### src/rtl/constants.sv
// Machine-wide constants shared across the core.
`ifndef CONSTANTS_SV
`define CONSTANTS_SV

`define XLEN               32
`define GPR_ENCODE_BITS    5
`define GPRS_COUNT         32
`define RF_MAX_READ_PORTS  4
`define RF_MAX_WRITE_PORTS 2

`endif

### src/rtl/reg_file_sb_pkg.sv
// Shared definitions for the decode-stage register file with scoreboard.
`include "constants.sv"

package reg_file_sb_pkg;

  // Upper limits on port counts accepted by reg_file_sb.
  localparam int RF_MAX_RD = `RF_MAX_READ_PORTS;
  localparam int RF_MAX_WR = `RF_MAX_WRITE_PORTS;

endpackage

### src/rtl/rf_scoreboard.sv
// Busy-bit scoreboard: one pending-producer bit per architectural register,
// with issue-over-writeback priority and per-read-port hazard lookup.
`include "constants.sv"

module rf_scoreboard #(
  parameter int NREGS  = `GPRS_COUNT,
  parameter int AW     = `GPR_ENCODE_BITS,
  parameter int NREAD  = 2,
  parameter int NWRITE = 1
) (
  input  logic                               clk,
  input  logic                               rst_n,
  input  logic                               iss_valid,
  input  logic [AW-1:0]                      iss_rd,
  input  logic [NWRITE-1:0]                  we,
  input  logic [NWRITE*AW-1:0]               wa,
  input  logic [NREAD*AW-1:0]                rs_addr,
  input  logic [NREAD-1:0][NWRITE-1:0]       rd_wr_hit,
  output logic [NREAD-1:0]                   rs_busy
);

  // Register 0 never has a producer, so it has no storage bit.
  logic [NREGS-1:1] busy_q;
  logic [NREGS-1:1] busy_d;

  // Next busy state: writeback clears, a new issue to the same register wins.
  always_comb begin
    busy_d = busy_q;
    for (int r = 1; r < NREGS; r++) begin
      for (int j = 0; j < NWRITE; j++) begin
        if (we[j] && (wa[j*AW +: AW] == AW'(r))) begin
          busy_d[r] = 1'b0;
        end
      end
      if (iss_valid && (iss_rd == AW'(r))) begin
        busy_d[r] = 1'b1;
      end
    end
  end

  // Busy bit register; reset drops every pending producer.
  always_ff @(posedge clk) begin
    if (!rst_n) begin
      busy_q <= '0;
    end else begin
      busy_q <= busy_d;
    end
  end

  // Per-port hazard: stored busy bit, masked when a writeback lands this cycle.
  always_comb begin
    rs_busy = '0;
    for (int i = 0; i < NREAD; i++) begin
      for (int r = 1; r < NREGS; r++) begin
        if (rs_addr[i*AW +: AW] == AW'(r)) begin
          rs_busy[i] = busy_q[r];
        end
      end
      if (|rd_wr_hit[i]) begin
        rs_busy[i] = 1'b0;
      end
    end
  end

endmodule

### src/rtl/reg_file_sb.sv
// Decode-stage register file: multi-port storage with x0 hardwired to zero,
// same-cycle write-to-read bypass, and a RAW scoreboard driving stall.
`include "constants.sv"

module reg_file_sb
  import reg_file_sb_pkg::*;
#(
  parameter int N      = `XLEN,
  parameter int NREAD  = 2,
  parameter int NWRITE = 1,
  parameter int NREGS  = `GPRS_COUNT,
  parameter int AW     = `GPR_ENCODE_BITS
) (
  input  logic                   clk,
  input  logic                   rst_n,
  input  logic [NREAD-1:0]       rs_valid,
  input  logic [NREAD*AW-1:0]    rs_addr,
  output logic [NREAD*N-1:0]     rs_data,
  output logic [NREAD-1:0]       rs_busy,
  output logic                   stall,
  input  logic                   iss_valid,
  input  logic [AW-1:0]          iss_rd,
  input  logic [NWRITE-1:0]      we,
  input  logic [NWRITE*AW-1:0]   wa,
  input  logic [NWRITE*N-1:0]    wd
);

  if ((NREAD < 1) || (NREAD > RF_MAX_RD)) begin : g_bad_nread
    $error("reg_file_sb: NREAD out of range");
  end
  if ((NWRITE < 1) || (NWRITE > RF_MAX_WR)) begin : g_bad_nwrite
    $error("reg_file_sb: NWRITE out of range");
  end
  if ((NREGS < 2) || (NREGS > (1 << AW))) begin : g_bad_nregs
    $error("reg_file_sb: NREGS does not fit in AW address bits");
  end

  // x0 is not stored; reads of it fall through to zero.
  logic [NREGS-1:1][N-1:0]       regs_q;
  logic [NREGS-1:1][N-1:0]       regs_d;
  logic [NREAD-1:0]              addr_ok;
  logic [NREAD-1:0][NWRITE-1:0]  rd_wr_hit;
  logic [NREAD-1:0][N-1:0]       rd_data;
  logic [NREAD-1:0]              sb_busy;

  // Which write ports hit each read port; only real, nonzero registers count.
  always_comb begin
    addr_ok   = '0;
    rd_wr_hit = '0;
    for (int i = 0; i < NREAD; i++) begin
      for (int r = 1; r < NREGS; r++) begin
        if (rs_addr[i*AW +: AW] == AW'(r)) begin
          addr_ok[i] = 1'b1;
        end
      end
      for (int j = 0; j < NWRITE; j++) begin
        rd_wr_hit[i][j] = addr_ok[i] && we[j] &&
                          (wa[j*AW +: AW] == rs_addr[i*AW +: AW]);
      end
    end
  end

  // Read mux: stored value, overridden by the highest-index bypassing writer.
  always_comb begin
    rd_data = '0;
    for (int i = 0; i < NREAD; i++) begin
      for (int r = 1; r < NREGS; r++) begin
        if (rs_addr[i*AW +: AW] == AW'(r)) begin
          rd_data[i] = regs_q[r];
        end
      end
      for (int j = 0; j < NWRITE; j++) begin
        if (rd_wr_hit[i][j]) begin
          rd_data[i] = wd[j*N +: N];
        end
      end
    end
  end

  // Write decode: later ports overwrite earlier ones on an address collision.
  always_comb begin
    regs_d = regs_q;
    for (int r = 1; r < NREGS; r++) begin
      for (int j = 0; j < NWRITE; j++) begin
        if (we[j] && (wa[j*AW +: AW] == AW'(r))) begin
          regs_d[r] = wd[j*N +: N];
        end
      end
    end
  end

  // Architectural storage; reset clears every register.
  always_ff @(posedge clk) begin
    if (!rst_n) begin
      regs_q <= '0;
    end else begin
      regs_q <= regs_d;
    end
  end

  rf_scoreboard #(
    .NREGS  (NREGS),
    .AW     (AW),
    .NREAD  (NREAD),
    .NWRITE (NWRITE)
  ) u_sb (
    .clk       (clk),
    .rst_n     (rst_n),
    .iss_valid (iss_valid),
    .iss_rd    (iss_rd),
    .we        (we),
    .wa        (wa),
    .rs_addr   (rs_addr),
    .rd_wr_hit (rd_wr_hit),
    .rs_busy   (sb_busy)
  );

  assign rs_data = rd_data;
  assign rs_busy = sb_busy;
  assign stall   = |(rs_valid & sb_busy);

endmodule
### config.mk
export PLATFORM = asap7
export DESIGN_NAME = reg_file_sb
export DESIGN_NICKNAME = d
export VERILOG_FILES = /design/src/rtl/reg_file_sb_pkg.sv /design/src/rtl/rf_scoreboard.sv /design/src/rtl/reg_file_sb.sv
export VERILOG_INCLUDE_DIRS = /design/src /design/src/rtl
export SDC_FILE = /design/constraint.sdc
export NUM_CORES = 2
export LEC_CHECK = 0
export BUFFER_PORTS_ARGS = -buffer_cell BUFx4_ASAP7_75t_R
export CAP_MARGIN = 40
export CORE_ASPECT_RATIO = 0.6
export CORE_MARGIN = 3
export CORE_UTILIZATION = 50
export CORNER = TC
export CTS_BUF_LIST = BUFx4_ASAP7_75t_R BUFx8_ASAP7_75t_R
export CTS_CLUSTER_DIAMETER = 40
export CTS_CLUSTER_SIZE = 10
export DETAILED_ROUTE_END_ITERATION = 8
export PLACE_DENSITY = 0.77
export SKIP_CTS_REPAIR_TIMING = 1
export SLEW_MARGIN = 25
export SYNTH_ARGS = -nofsm -noshare
export SYNTH_HDL_FRONTEND = slang
export SYNTH_SLANG_ARGS = --single-unit
export TNS_END_PERCENT = 30
### constraint.sdc
# times in ps, capacitances in fF
create_clock -name clk -period 700 [get_ports clk]
set_clock_uncertainty 20 [all_clocks]
set_input_delay 105 -clock clk [delete_from_list [all_inputs] [get_ports clk]]
set_output_delay 105 -clock clk [all_outputs]
set_load 2 [all_outputs]
==> flow_metrics.tcl <==
set metrics [dict create \
    outcome "completed" \
    root_buffer "BUFx8" \
    clock_latency_ps 108 \
    route.layer.m2.wl_um 8330 \
    via_count 67200 \
    synth-seq-cells 1023 \
    start_kind "input port" \
    coreArea_mm2 0.00151 \
    reg2reg_from "regs_q[178]" \
    final_common_cell "NAND2x1" \
    rows 111 \
    fin_crit_ps 645 \
    critPathArrivalTime_ps 520 \
    gp_congestion 0.662 \
    crit_path_start "rs_addr[5]" \
    first_pass_iters 5 \
    synth_nets 5455 \
    finalSetupTns_ps 0 \
    relSlewSlack_pct 13.9 \
    worstSetupPathType "input port to output pin" \
    rrSetupSlack_ps 537 \
    worstSetupEndpointType "output pin" \
    comb_power_share_pct 7.2 \
    place_area_um2 766 \
    synth.distinct_cells 36 \
    grt_max_degree 210 \
    fin_crit_sh_pct 92.1 \
    drtIter0Drc 2764 \
    grt_use_total_pct 16.4 \
    max_stage_delay_ps 97 \
    clock_power_share_pct 36.3 \
    critical_path.max_fanout 21 \
    synth_warnings 1 \
    synthTopCellsByArea "DFFHQNx1 39%, OA211x2 16%, OA22x2 13%, NAND2x1 12%, BUFx2 5.4%" \
    drv_cap 0 \
    slew_viol_final 0 \
    setup_violations 0 \
    clk_pin_slew_ps 16 \
    syn_to_final_growth_pct 2.71 \
    peakVddDrop_mv 1.88 \
    synth_top_cell_by_area "DFFHQNx1" \
    p_leak_uw 0.825 \
    ys.flop_type "DFFHQNx1" \
    total_power_uw 3190 \
    p_sw_uw 788 \
    critical_path.cell_chain "BUFx4 -> NAND2x1 -> OR2x2 -> BUFx6f -> OA222x2 -> AND4x1 -> AND4x1 -> AOI21x1 -> BUFx4" \
    wl_per_cell_um 5.41 \
    wl_m4_um 7470 \
    fin_util_pct 52.0 \
    fin_area_um2 788 \
    synth.top_cell.area_share_pct 38.9 \
    h-tree-depth 3 \
    dieWidth_um 56.6 \
    io_pins 125 \
    slowest_stage "OR2x2" \
    clock_sinks 1023 \
    synth_area_per_cell_um2 0.142 \
    routed_wl_um 30000 \
    worst_slew_pin_slew_ps 275 \
    rr_worst_depth 2 \
    netlist_instances 5397 \
    wl_m3_um 12000 \
    grt_pass1_vias 53000 \
    hold_class "input port to flop" \
    grt_setup_unrepaired "no" \
    hpwlAfterDp_um 17800 \
    ys_seq_area_share_pct 38.9 \
    cts_tree "done" \
    drc 0 \
    cts-buffers-inserted 112 \
    swShare_pct 24.7 \
    layout_common_cells "1,034 x NAND2x1, 1,027 x OA211x2, 1,023 x DFFHQNx1, 699 x OA22x2, 218 x OAI22x1" \
    via_per_inst 12.1 \
    hold_violations 0 \
    ant_nets 0 \
    fp.dieH_um 36.3 \
    cp_data_required_time_ps 575 \
    fmaxAchievable_ghz 1.55 \
    die_area_mm2 0.00206 \
    grt_overflow 0 \
    power.density_mw_per_mm2 4040 \
    endpoint "rs_data[46]" \
    r2r_end "regs_q[178]" \
    ys_async_sr_fraction_pct 0 \
    grt_pass1_wl_um 39500 \
    insertedDiodeCount 0 \
    start_util_pct 50.7 \
    fin_nets 5270 \
    fill_cells 7013 \
    synth_area_um2 767 \
    drive_above_1_share_pct 45.9 \
    ctsLongestPathBuffers 3 \
    portBuffers 124 \
    p_int_uw 2400 \
    sequentialPowerShare_pct 56.4 \
]
cells in the mapped netlist (9+ instances only):
| library cell | count |
|---|---|
| DFFHQNx1 | 1023 |
| INVx1 | 84 |
| OR3x2 | 12 |
| BUFx3 | 78 |
| OA211x2 | 1027 |
| NOR2x1 | 11 |
| OR5x1 | 18 |
| AND5x1 | 16 |
| OR3x1 | 21 |
| OA222x2 | 40 |
| AO32x1 | 34 |
| AOI22x1 | 13 |
| OA21x2 | 27 |
| OA22x2 | 699 |
| BUFx6f | 10 |
| AND4x1 | 210 |
| AND3x1 | 17 |
| OR2x2 | 42 |
| OAI22x1 | 218 |
| AOI21x1 | 33 |
| OR4x2 | 9 |
| NAND2x1 | 1034 |
| AND2x2 | 36 |
| BUFx2 | 564 |
| OR4x1 | 81 |
layer usage:
metal / vias to the layer above / track usage, % / share of wire [%]
M7: - / 0.162 / 0.12
M6: 24 / 0.709 / 1.2
M5: 375 / 5.39 / 6.0
M4: 2118 / 12.4 / 25
M3: 10200 / 28.1 / 40
M2: 34500 / 35.0 / 28
M1: 20100 / - / -
through the flow:
step,setup slack (ps),hold WS [ps],cells
CTS,73.8,30.5,5548
detailed placement,74.4,65.1,5428
global route,64.1,33.2,5553
global placement,78.4,65.4,5421
floorplan,221,63.1,5397
finish,55.1,38.0,5553
critical path: cells and delay by family:
family | cells | cell delay [ps]
AO/OA/AOI/OAI | 2 | 55
buffers and inverters | 3 | 123
AND/OR/NAND/NOR | 4 | 216
cells by family (layout without fill, tap and decap cells):
kind of cell | Yosys count | after routing | synth area share (%)
AO/OA/AOI/OAI | 2105 | 2105 | 35.8
AND/OR/NAND/NOR | 1512 | 1512 | 18.0
flip-flops | 1023 | 1023 | 38.9
buffers and inverters | 748 | 569 | 7.09
XOR/XNOR | 9 | 9 | 0.190
final cells by class:
type                            instances  area [µm²]  share of cell area [%]
Clock buffer                          113        19.8                    2.51
Tap cell                              335        9.77                    1.24
Multi-Input combinational cell       3626         415                    52.6
Sequential cell                      1023         298                    37.9
Clock inverter                          7       0.627                  0.0796
Timing Repair Buffer                  361        41.1                    5.22
Inverter                               88        3.91                   0.496
power groups by stage:
stage                     clock (µW)  sequential, µW  combinational [µW]
after floorplan                    0            1850                 169
after global placement             0            1850                 216
after detailed placement           0            1850                 218
after CTS                       1130            1800                 219
after global routing            1190            1800                 231
final                           1160            1800                 230
worst min-delay path by stage:
stage,end,from,slack (ps),cells past startpoint
after floorplan,regs_q[902],regs_q[902],63,2
after global placement,regs_q[663],regs_q[663],65,2
after detailed placement,regs_q[663],regs_q[663],65,2
after CTS,regs_q[171],wd[11],31,2
after global routing,regs_q[171],wd[11],33,2
final,regs_q[762],wd[26],38,2
state kept, by name, indices dropped and copies added (netlist names):
name and flops:
regs_q 992, u_sb.busy_q 31
Power figures use the tool's default switching activity.
